### src/rtl/epc_pkg.sv
// epc_pkg: shared types and constants for the EPC-style peripheral bus master.
// Contents:
//   epc_state_e      - initiator phase encoding IDLE/SETUP/STROBE/HOLD
//   *_ADDR           - peripheral map addresses for the LCD controller and uart
//   epc_max          - integer maximum, used to size the phase counter
package epc_pkg;

    typedef enum logic [1:0] {
        IDLE   = 2'd0,
        SETUP  = 2'd1,
        STROBE = 2'd2,
        HOLD   = 2'd3
    } epc_state_e;

    localparam int LCD_DATA_ADDR    = 'h00;
    localparam int LCD_CONTROL_ADDR = 'h04;
    localparam int UART_DATA_ADDR   = 'h08;
    localparam int UART_STATUS_ADDR = 'h0C;

    function automatic int epc_max(input int a, input int b);
        return (a > b) ? a : b;
    endfunction

endpackage

### src/rtl/epc_phase_counter.sv
// epc_phase_counter: loadable saturating up-counter with terminal-count compare.
// Ports:
//   clk, rst   - clock, synchronous active-high reset (clears count to 0)
//   i_load     - restart the count at 1 (has priority over i_en)
//   i_en       - increment by one, holding at all-ones instead of wrapping
//   i_term     - terminal value to compare against
//   o_count    - current count
//   o_tc       - high when o_count equals i_term
module epc_phase_counter #(
    parameter int W = 4
) (
    input  logic         clk,
    input  logic         rst,
    input  logic         i_load,
    input  logic         i_en,
    input  logic [W-1:0] i_term,
    output logic [W-1:0] o_count,
    output logic         o_tc
);

    logic [W-1:0] r_count;

    always_ff @(posedge clk) begin
        if (rst)
            r_count <= '0;
        else if (i_load)
            r_count <= W'(1);
        else if (i_en && r_count != '1)
            r_count <= r_count + W'(1);
    end

    assign o_count = r_count;
    assign o_tc    = (r_count == i_term);

endmodule

### src/rtl/epc_initiator.sv
// epc_initiator: single-transaction master driving the EPC nCS/Addr/nRD/nWR/RDY bus.
// Ports:
//   clk, rst                    - clock, synchronous active-high reset
//   req_valid/req_ready         - request handshake; ready only while IDLE
//   req_we/req_addr/req_wdata   - request direction, address and write data
//   rsp_valid/rsp_rdata/rsp_err - one-cycle completion with read data and timeout flag
//   nCS/Addr/nRD/nWR/DataOut    - registered bus outputs
//   DataIn/RDY                  - bus read data and peripheral ready
// Build option: EPC_INITIATOR_TIMEOUT_EN compiles in the strobe timeout abort;
// without it the strobe waits for RDY indefinitely and rsp_err stays 0.
module epc_initiator #(
    parameter int ADDR_W      = 6,
    parameter int DATA_W      = 8,
    parameter int SETUP_CYC   = 2,
    parameter int STROBE_MIN  = 2,
    parameter int HOLD_CYC    = 2,
    parameter int TIMEOUT_CYC = 1024
) (
    input  logic              clk,
    input  logic              rst,
    input  logic              req_valid,
    output logic              req_ready,
    input  logic              req_we,
    input  logic [ADDR_W-1:0] req_addr,
    input  logic [DATA_W-1:0] req_wdata,
    output logic              rsp_valid,
    output logic [DATA_W-1:0] rsp_rdata,
    output logic              rsp_err,
    output logic              nCS,
    output logic [ADDR_W-1:0] Addr,
    output logic              nRD,
    output logic              nWR,
    output logic [DATA_W-1:0] DataOut,
    input  logic [DATA_W-1:0] DataIn,
    input  logic              RDY
);

    import epc_pkg::*;

    localparam int CNT_W = $clog2(epc_max(epc_max(SETUP_CYC, HOLD_CYC),
                                          epc_max(STROBE_MIN, TIMEOUT_CYC)) + 1);
    localparam logic [CNT_W-1:0] SETUP_T   = CNT_W'(SETUP_CYC);
    localparam logic [CNT_W-1:0] STROBE_T  = CNT_W'(STROBE_MIN);
    localparam logic [CNT_W-1:0] HOLD_T    = CNT_W'(HOLD_CYC);
    localparam logic [CNT_W-1:0] TIMEOUT_T = CNT_W'(TIMEOUT_CYC);

    epc_state_e        r_state, w_nxt_state;
    logic              r_we, r_ncs, r_nrd, r_nwr, r_err;
    logic              r_rsp_valid, r_rsp_err;
    logic [ADDR_W-1:0] r_addr;
    logic [DATA_W-1:0] r_dout, r_rd, r_rsp_rdata;
    logic              w_load, w_en, w_tc, w_done, w_timeout;
    logic [CNT_W-1:0]  w_term, w_count;

    // One counter serves all three phases; the terminal value follows the phase,
    // and in STROBE it is the timeout limit.
    assign w_term = (r_state == STROBE) ? TIMEOUT_T :
                    (r_state == HOLD)   ? HOLD_T    : SETUP_T;
    assign w_en   = (r_state != IDLE);
    assign w_done = (r_state == STROBE) && (w_count >= STROBE_T) && RDY;
`ifdef EPC_INITIATOR_TIMEOUT_EN
    assign w_timeout = (r_state == STROBE) && w_tc && !w_done;
`else
    assign w_timeout = 1'b0;
`endif

    epc_phase_counter #(.W(CNT_W)) u_cnt (
        .clk     (clk),
        .rst     (rst),
        .i_load  (w_load),
        .i_en    (w_en),
        .i_term  (w_term),
        .o_count (w_count),
        .o_tc    (w_tc)
    );

    always_ff @(posedge clk) begin
        if (rst)
            r_state <= IDLE;
        else
            r_state <= w_nxt_state;
    end

    always_comb begin
        w_nxt_state = r_state;
        w_load      = 1'b0;
        case (r_state)
            IDLE: begin
                w_nxt_state = req_valid ? SETUP : IDLE;
                w_load      = req_valid;
            end
            SETUP: begin
                w_nxt_state = w_tc ? STROBE : SETUP;
                w_load      = w_tc;
            end
            STROBE: begin
                w_nxt_state = (w_done || w_timeout) ? HOLD : STROBE;
                w_load      = w_done || w_timeout;
            end
            HOLD: begin
                w_nxt_state = w_tc ? IDLE : HOLD;
            end
            default: w_nxt_state = IDLE;
        endcase
    end

    always_ff @(posedge clk) begin
        if (rst) begin
            r_we        <= 1'b0;
            r_ncs       <= 1'b1;
            r_nrd       <= 1'b1;
            r_nwr       <= 1'b1;
            r_err       <= 1'b0;
            r_addr      <= '0;
            r_dout      <= '0;
            r_rd        <= '0;
            r_rsp_valid <= 1'b0;
            r_rsp_rdata <= '0;
            r_rsp_err   <= 1'b0;
        end else begin
            r_rsp_valid <= 1'b0;
            if (r_state == IDLE && req_valid) begin
                r_ncs  <= 1'b0;
                r_we   <= req_we;
                r_addr <= req_addr;
                r_err  <= 1'b0;
                if (req_we)
                    r_dout <= req_wdata;
            end
            if (r_state == SETUP && w_tc) begin
                r_nwr <= !r_we;
                r_nrd <= r_we;
            end
            // Writes and aborted reads report zero data.
            if (w_done || w_timeout) begin
                r_nwr <= 1'b1;
                r_nrd <= 1'b1;
                r_err <= w_timeout;
                r_rd  <= (w_done && !r_we) ? DataIn : '0;
            end
            if (r_state == HOLD && w_tc) begin
                r_ncs       <= 1'b1;
                r_rsp_valid <= 1'b1;
                r_rsp_rdata <= r_rd;
                r_rsp_err   <= r_err;
            end
        end
    end

    assign req_ready = (r_state == IDLE);
    assign rsp_valid = r_rsp_valid;
    assign rsp_rdata = r_rsp_rdata;
    assign rsp_err   = r_rsp_err;
    assign nCS       = r_ncs;
    assign Addr      = r_addr;
    assign nRD       = r_nrd;
    assign nWR       = r_nwr;
    assign DataOut   = r_dout;

endmodule

### config.mk
export PLATFORM = ihp-sg13g2
export DESIGN_NAME = epc_initiator
export DESIGN_NICKNAME = d
export VERILOG_FILES = /design/src/rtl/epc_pkg.sv /design/src/rtl/epc_phase_counter.sv /design/src/rtl/epc_initiator.sv
export SDC_FILE = /design/constraint.sdc
export NUM_CORES = 1
export LEC_CHECK = 0
export ABC_AREA = 0
export BUFFER_PORTS_ARGS = -buffer_cell sg13g2_buf_2
export CORE_AREA = 24 24 114 162
export DETAILED_ROUTE_END_ITERATION = 16
export DIE_AREA = 0 0 138 186
export GPL_ROUTABILITY_DRIVEN = 0
export HOLD_SLACK_MARGIN = 0.06
export PLACE_DENSITY = 0.6
export SLEW_MARGIN = 30
export SYNTH_ARGS = -nofsm -noshare
export SYNTH_HDL_FRONTEND = slang
export SYNTH_SLANG_ARGS = --single-unit
export TNS_END_PERCENT = 1
### constraint.sdc
create_clock -name clk -period 2.9 [get_ports clk]
set_input_delay 0.725 -clock clk [delete_from_list [all_inputs] [get_ports clk]]
set_output_delay 0.725 -clock clk [all_outputs]
set_load 0.02 [all_outputs]
After elaboration in Yosys (flattened, before gate mapping)
Index checks and enable logic that the tools add are counted.
- $add $sub $neg: 1
- multipliers: 0
- div/mod/pow operators: 0
- $lt $le $gt $ge: 1
- equal/unequal tests: 5
- shift operators: 0
- multiplexer cells: 11
- bitwise gates (word level): 0
- reductions and logical operators: 15
- operators with widths (operator ; number):
    11-bit by 1-bit adder with 11-bit output, second input constant ; 1
    11-bit == test ; 1
    11-bit by 2-bit greater-or-equal comparator with 1-bit output, second input constant ; 1
    11-bit two-way mux ; 1
    11-bit inequality test, second input constant ; 1
    8-bit two-way mux ; 1
    2-bit case mux with 4 select lines ; 1
    1-bit logical AND ; 7
    2-bit OR reduction ; 3
    1-bit two-way mux ; 5
    2-bit == test, second input constant ; 2
    2-bit two-way mux ; 2
    2-bit nonzero test ; 2
    1-bit case mux with 3 select lines ; 1
    2-bit by 1-bit == test with 1-bit output, second input constant ; 1
    2-bit logical NOT ; 1
    2-bit AND reduction ; 1
    1-bit logical NOT ; 1
- register bits after elaboration: 48
- latch bits: 0
- RAM bits: 0
- ROM bits: 0
- bits of input ports: 27
- output and inout port bits: 28
- word-level logic and storage cells: 45
- memories: 0

Logic depth before layout (Yosys ltp)
Gate-level depths: netlist of run 1.
- depth after elaboration: 5
- depth in mapped cells: 6

Modules after synthesis
Synthesis of run 1 repeated with hierarchy kept, for this count alone.
- cell total of the unflattened synthesis: 261
- area, all modules: 4292.9 µm²
- modules (own cells, without submodules) (module ; times used ; cells each ; area an instance (µm²) ; sequential area each (µm²)):
    epc_initiator ; 1 ; 183 ; 3075.4 ; 1812.6
    epc_phase_counter ; 1 ; 78 ; 1217.5 ; 538.9

Worst setup path before layout of run 1
OpenSTA, ideal clock, no wires.
- path type: input to register
- start point: input port RDY
- end point: register u_cnt.r_count[6], in the netlist u_cnt.o_count[6]
- library setup time: 128 ps
- data arrival time: 1285 ps
- required time: 2772 ps
- setup slack: 1487 ps
- cell stages on the path: 5
- path buffers: 1
- cell sequence: and3_1 > and2_1 > or4_1 > buf_8 > nor3_2
- longest elaborated chain between the ends: 3
- RTL lines (element ; line ; source):
    start, declared ; epc_initiator.sv:35 ; input logic RDY
    1-bit logical AND ; epc_initiator.sv:60 ; assign w_done = (r_state == STROBE) && (w_count >= STROBE_T) && RDY;
    1-bit case mux with 3 select lines ; epc_initiator.sv:87 ; case (r_state)
    2-bit OR reduction (no line) ; -- ;
    end signal, assigned ; epc_phase_counter.sv:29 ; r_count <= r_count + W'(1);
    end, declared ; epc_phase_counter.sv:21 ; logic [W-1:0] r_count;
No other way between the ends.
A chain may end at the register's enable or synchronous reset.

Worst setup path in the final report of run 1
- start point: register u_cnt.r_count[3], in the netlist u_cnt.o_count[3]
- end point: register u_cnt.r_count[8], in the netlist u_cnt.o_count[8]
- longest elaborated chain between the ends: 5
- elaborated cells between the ends (all ways): 9
- classes of those cells: add/sub (1); order compare (1); eq/ne (2); mux (1); reduce/logical (4)
- RTL lines (element ; line):
    11-bit by 2-bit greater-or-equal comparator with 1-bit output ; epc_initiator.sv:60
    1-bit logical AND (2 in series) ; epc_initiator.sv:60
    1-bit case mux with 3 select lines ; epc_initiator.sv:87
    2-bit OR reduction (no line) ; --
Several ways; a longest one is shown, not always the timed one.

==> results.json, run 1 <==
{
  "status": "finished clean",
  "routedWlPerCell_um": 23.3,
  "drt_pass1_iterations": 4,
  "reg2reg_to": "u_cnt.o_count[8]$_SDFFE_PP0P_",
  "internal_power_mw": 1.05,
  "switching_power_mw": 0.198,
  "critPathKind": "register to register",
  "core-area_mm2": 0.0119,
  "ys_seq_elements": 48,
  "cts_max_level": 3,
  "power_density_mw_per_mm2": 252,
  "setup_viol": 0,
  "clock_sinks": 48,
  "hold_path_class": "register to register",
  "die_h_um": 186,
  "syn-cell-area_mm2": 0.00402,
  "grt_pass1_vias": 1801,
  "antenna_left": 0,
  "cpMaxStageDelayCell": "nor3_1",
  "crit_path_cell_trace": "nor4_2, nand3_1, nor3_1, or4_1, buf_1, nor3_2",
  "drv_cap": 0,
  "rr_worst_depth": 6,
  "timing.fmax_ghz": 0.646,
  "p_comb_frac": 0.062,
  "drc_errors": 0,
  "cts_tree": "built",
  "clockRootBuffer": "buf_4",
  "cp.buffers_inverters": 1,
  "clock_latency_ps": 240,
  "critPathMaxFanout": 7,
  "cts_hold_buf": 0,
  "seqCellArea_mm2": 0.00235,
  "timing.rr.start": "u_cnt.o_count[3]$_SDFFE_PP0P_",
  "fin_skew_ps": 3.45,
  "utilization": 0.417,
  "seqPwrFrac": 0.732,
  "multi_input_area_mm2": 0.00150,
  "gr-total-overflow": 0,
  "wl_metal3_um": 2580,
  "numPortBuffers": 53,
  "switching_share": 0.159,
  "rsz0062_at_grt": "no",
  "start_util": 0.339,
  "wl_metal2_um": 5140,
  "die_w_um": 138,
  "tap_cells": 0,
  "syn-instance-count": 227,
  "clockBufferDepth": 2,
  "drv_fanout": 0,
  "p_total_mw": 1.25,
  "p_leak_nw": 443,
  "worstMarginPinSlew_ps": 421,
  "metal4_length_um": 91,
  "fin_ws_ps": 1350,
  "ioPinCount": 55,
  "path_depth": 6,
  "syn_to_final_growth_pct": 23.2,
  "yosysWarnings": 1,
  "startpoint_type": "register",
  "dpl.hpwl_um": 6280,
  "p_clk_frac": 0.206,
  "final-instance-count-excl-fill": 336,
  "cp-end-kind": "register",
  "pre_cts_slack_ps": 1210,
  "die_area_mm2": 0.0257,
  "fillCellCount": 774,
  "vdd_drop_max_mv": 2.05,
  "nNetsFinal": 365,
  "cts_resized": 0,
  "grt_pass1_wl_um": 12200,
  "slew_headroom": 0.832,
  "critPathCapture": "u_cnt.o_count[8]$_SDFFE_PP0P_",
  "dpl.cell_count": 327,
  "required_ps": 3020,
  "cts_setup_buffers": 0,
  "drt_iter0_drc": 70,
  "finalCritPeriodShare": 0.534,
  "synth_cell_types": 30,
  "startpoint": "u_cnt.o_count[3]$_SDFFE_PP0P_",
  "slowest_delay_ps": 310,
  "groute.usage.overall": 0.0445,
  "finalMaxSlewViolations": 0,
  "fin_setup_tns_ps": 0,
  "timing.final.crit_period_ps": 1550,
  "n_antenna_cell": 0,
  "clk_pin_slew_ps": 50,
  "timing.hold.ws_ps": 288,
  "crit_family": "simple AND/OR/NAND/NOR gates",
  "totalWireLength_um": 7810,
  "ys_seq_area_frac": 0.585,
  "drive_above_1_share": 0.211,
  "final-hold-violation-count": 0,
  "num_vias": 1672,
  "cts_made_buffers": 9,
  "rrSetupSlack_ps": 1350,
  "place_area_mm2": 0.00482,
  "final_cell_area_mm2": 0.00496,
  "syn_area_per_cell_um2": 17.7,
  "vias_per_cell": 4.98,
  "antenna_found_initial": 0,
  "rows": 35,
  "grt_max_degree": 9,
  "cp.arrival_ps": 1660
}
kinds of logic after synthesis:
logic type | Yosys count | share of synthesized area
AND/OR/NAND/NOR | 105 | 0.233
flip-flops | 48 | 0.585
AO/OA/AOI/OAI | 37 | 0.0848
buffers and inverters | 22 | 0.0388
multiplexers | 9 | 0.0406
XOR/XNOR | 4 | 0.0144
other | 2 | 0.00361
synthesized netlist by cell type:
master	number	area (µm²)
dfrbpq_1	48	2350
nand2_1	46	334
a21oi_1	26	236
inv_1	13	70.8
nor2_1	11	79.8
nor2b_1	11	99.8
o21ai_1	10	90.7
mux2_1	9	163
buf_1	6	43.5
nand3_1	6	54.4
and2_1	5	45.4
nor3_1	5	45.4
nor3_2	4	65.3
xnor2_1	4	58.1
nand2b_1	3	27.2
and3_1	2	25.4
buf_2	2	18.1
nand4_1	2	21.8
nor4_2	2	43.5
or2_1	2	18.1
a21oi_2	1	14.5
and4_2	1	16.3
buf_8	1	23.6
nand3b_1	1	12.7
nor2_2	1	10.9
nor4_1	1	10.9
or3_1	1	12.7
or4_1	1	14.5
tiehi	1	7.26
tielo	1	7.26
how the worst min path moves through the flow:
stage                                     from  cells past startpoint                    to
after floorplan           r_rd[0]$_SDFFE_PP0P_                      2  r_rd[0]$_SDFFE_PP0P_
after global placement    r_rd[0]$_SDFFE_PP0P_                      2  r_rd[0]$_SDFFE_PP0P_
after detailed placement  r_rd[3]$_SDFFE_PP0P_                      2  r_rd[3]$_SDFFE_PP0P_
after CTS                 r_rd[3]$_SDFFE_PP0P_                      2  r_rd[3]$_SDFFE_PP0P_
after global routing      r_rd[0]$_SDFFE_PP0P_                      2  r_rd[0]$_SDFFE_PP0P_
final                     r_rd[3]$_SDFFE_PP0P_                      2  r_rd[3]$_SDFFE_PP0P_
registers in the layout, summed over array words and instances (netlist names), 2 cells and up:
signal and flops:
rsp_rdata 8, u_cnt.o_count 11, Addr 6, r_state 2, DataOut 8, r_rd 8
per-layer routing:
| layer | GRT usage | share of wire |
|---|---|---|
| Metal2 | 0.139 | 0.66 |
| Metal3 | 0.0514 | 0.33 |
| Metal4 | 0 | 0.012 |
| Metal5 | 0 | 0 |
cell usage in the layout, fill, tap and decap left out:
cell,instances
buf_4,9
inv_1,13
nor4_1,1
or2_1,2
or4_1,1
o21ai_1,10
a21oi_1,26
nor3_1,5
mux2_1,9
nor4_2,2
buf_1,9
nand2_1,46
xnor2_1,4
or3_1,1
nand4_1,2
buf_2,53
dfrbpq_1,48
tielo,1
and2_1,5
nor3_2,4
tiehi,48
nor2_2,1
nor2_1,11
and3_1,2
nand3_1,6
nor2b_1,11
nand2b_1,3
nand3b_1,1
a21oi_2,1
and4_2,1
tightest hold or removal path, stage by stage, from the launching register on:
cell and delay (ps):
dfrbpq_1 190, nand2_1 40, o21ai_1 40
final cells by class:
class	instances	share of cell area
repair buffers	62	0.110
flip-flops and latches	48	0.475
multi-input cells	155	0.303
tie cells	49	0.0718
clock buffers	9	0.0264
inverters	13	0.0143
power groups by stage:
stage	Sequential (mW)	Clock [mW]	Combinational, mW
after CTS	0.915	0.270	0.0781
after global routing	0.915	0.294	0.0873
final	0.915	0.257	0.0770
after detailed placement	0.927	0	0.0778
after floorplan	0.933	0	0.0400
after global placement	0.927	0	0.0776
Note: power is estimated with default switching activity, not from simulation.
==> run 2: changes to the inputs <==
==> constraint.sdc (replaced) <==
create_clock -name clk -period 1.6 [get_ports clk]
set_input_delay 0.4 -clock clk [delete_from_list [all_inputs] [get_ports clk]]
set_output_delay 0.4 -clock clk [all_outputs]
set_load 0.02 [all_outputs]
==> results.json, run 2 (synthesis gave the netlist of run 1 again) <==
{
  "tap_cells": 0,
  "dpl.hpwl_um": 6200,
  "rows": 35,
  "fin_skew_ps": 3.98,
  "routedWlPerCell_um": 22.4,
  "finalCritPeriodShare": 0.874,
  "setup_viol": 0,
  "holdPathEnd": "r_rd[0]$_SDFFE_PP0P_",
  "hold_path_class": "register to register",
  "seqCellArea_mm2": 0.00235,
  "cts_tree": "built",
  "crit_family": "simple AND/OR/NAND/NOR gates",
  "timing.fmax_ghz": 0.715,
  "antenna_left": 0,
  "clock_sinks": 48,
  "numPortBuffers": 53,
  "multi_input_area_mm2": 0.00150,
  "slew_headroom": 0.881,
  "syn_to_final_growth_pct": 23.8,
  "totalWireLength_um": 7590,
  "critPathKind": "register to register",
  "rrSetupSlack_ps": 200,
  "status": "finished clean",
  "antenna_found_initial": 0,
  "holdCritStartpoint": "r_rd[0]$_SDFFE_PP0P_",
  "drv_fanout": 0,
  "p_leak_nw": 443,
  "grt_pass1_wl_um": 11800,
  "ioPinCount": 55,
  "n_antenna_cell": 0,
  "whs_path_depth": 2,
  "critPathMaxFanout": 7,
  "nNetsFinal": 368,
  "timing.final.crit_period_ps": 1400,
  "clock_latency_ps": 230,
  "required_ps": 1700,
  "cts_setup_buffers": 0,
  "cts_max_level": 3,
  "slowest_delay_ps": 250,
  "fillCellCount": 771,
  "cp.buffers_inverters": 1,
  "worstMarginPinSlew_ps": 299,
  "cp.arrival_ps": 1500,
  "gr-total-overflow": 0,
  "layout_commonest_cell": "buf_2",
  "vias_per_cell": 5.05,
  "die_h_um": 186,
  "rsz0062_at_grt": "no",
  "clk_pin_slew_ps": 50,
  "timing.rr.start": "u_cnt.o_count[6]$_SDFFE_PP0P_",
  "grt_pass1_vias": 1831,
  "cpMaxStageDelayCell": "or4_1",
  "power_density_mw_per_mm2": 453,
  "final-hold-violation-count": 0,
  "drv_cap": 0,
  "clockBufferDepth": 2,
  "drc_errors": 0,
  "largest_register_ffs": 11,
  "final_cell_mix": "buf_2, dfrbpq_1, tiehi, nand2_1, a21oi_1",
  "fin_setup_tns_ps": 0,
  "wl_metal3_um": 2640,
  "metal4_length_um": 98,
  "cp-end-kind": "register",
  "cts_made_buffers": 9,
  "die_w_um": 138,
  "grt_max_degree": 9,
  "final_cell_area_mm2": 0.00498,
  "p_total_mw": 2.25,
  "cts_hold_buf": 0,
  "start_util": 0.339,
  "cts_resized": 0,
  "drt_pass1_iterations": 4,
  "drt_iter0_drc": 65,
  "clockRootBuffer": "buf_4",
  "wl_metal2_um": 4850,
  "die_area_mm2": 0.0257,
  "drive_above_1_share": 0.215,
  "finalMaxSlewViolations": 0,
  "rr_worst_depth": 6,
  "vdd_drop_max_mv": 7.73,
  "startpoint_type": "register",
  "groute.usage.overall": 0.0430,
  "crit_path_cell_trace": "nor4_2, nand4_1, and2_1, or4_1, buf_2, nor3_2",
  "core-area_mm2": 0.0119,
  "num_vias": 1711,
  "place_area_mm2": 0.00485,
  "reg2reg_to": "u_cnt.o_count[3]$_SDFFE_PP0P_"
}
-- run 2: changes by cell type in the layout (fill, tap and decap cells not counted), sizes merged --
cell / delta
buf: +3
-- run 2: area by class of cell --
type                       instances  share of cell area
sequential                        48               0.472
multi-input combinational        155               0.301
timing repair buffer              65               0.115
tie                               49              0.0714
clock buffer                       9              0.0262
inverter                          13              0.0142
-- run 2: metrics by stage --
step / utilization / std cells / hold slack, ps / worst slack [ps]
finish: 0.419 / 339 / 283 / 202
global route: 0.419 / 339 / 299 / 86.7
CTS: 0.419 / 339 / 288 / 197
detailed placement: 0.408 / 330 / 275 / 218
global placement: 0.408 / 330 / 272 / 255
floorplan: - / 274 / 262 / 430
-- run 2: per-layer routing --
layer   vias to the layer above  track usage  share of wire
Metal1                      963            -              -
Metal2                      728        0.126           0.64
Metal3                       20       0.0552           0.35
Metal4                        0            0          0.013
Metal5                        -            0              0
-- run 2: power by group --
group / internal [mW] / total [mW] / switching, mW
logic: 0.0524 / 0.139 / 0.0864
clock network: 0.207 / 0.455 / 0.248
registers: 1.65 / 1.66 / 0.0127
-- run 2: how the worst max path moves through the flow --
| stage | startpoint | end | slack, ps | depth (start not counted) |
|---|---|---|---|---|
| after floorplan | u_cnt.o_count[3]$_SDFFE_PP0P_ | u_cnt.o_count[6]$_SDFFE_PP0P_ | 430 | 6 |
| after global placement | u_cnt.o_count[3]$_SDFFE_PP0P_ | u_cnt.o_count[4]$_SDFFE_PP0P_ | 260 | 6 |
| after detailed placement | u_cnt.o_count[3]$_SDFFE_PP0P_ | u_cnt.o_count[4]$_SDFFE_PP0P_ | 220 | 6 |
| after CTS | u_cnt.o_count[3]$_SDFFE_PP0P_ | u_cnt.o_count[3]$_SDFFE_PP0P_ | 200 | 6 |
| after global routing | u_cnt.o_count[6]$_SDFFE_PP0P_ | u_cnt.o_count[3]$_SDFFE_PP0P_ | 90 | 6 |
| final | u_cnt.o_count[6]$_SDFFE_PP0P_ | u_cnt.o_count[3]$_SDFFE_PP0P_ | 200 | 6 |
-- run 2: worst min-delay path, delay by kind of cell, from the launching register on --
kind | cells | cell delay [ps]
and+or+nand+nor | 1 | 30
DFF | 1 | 180
AOI/OAI and AO/OA | 1 | 40
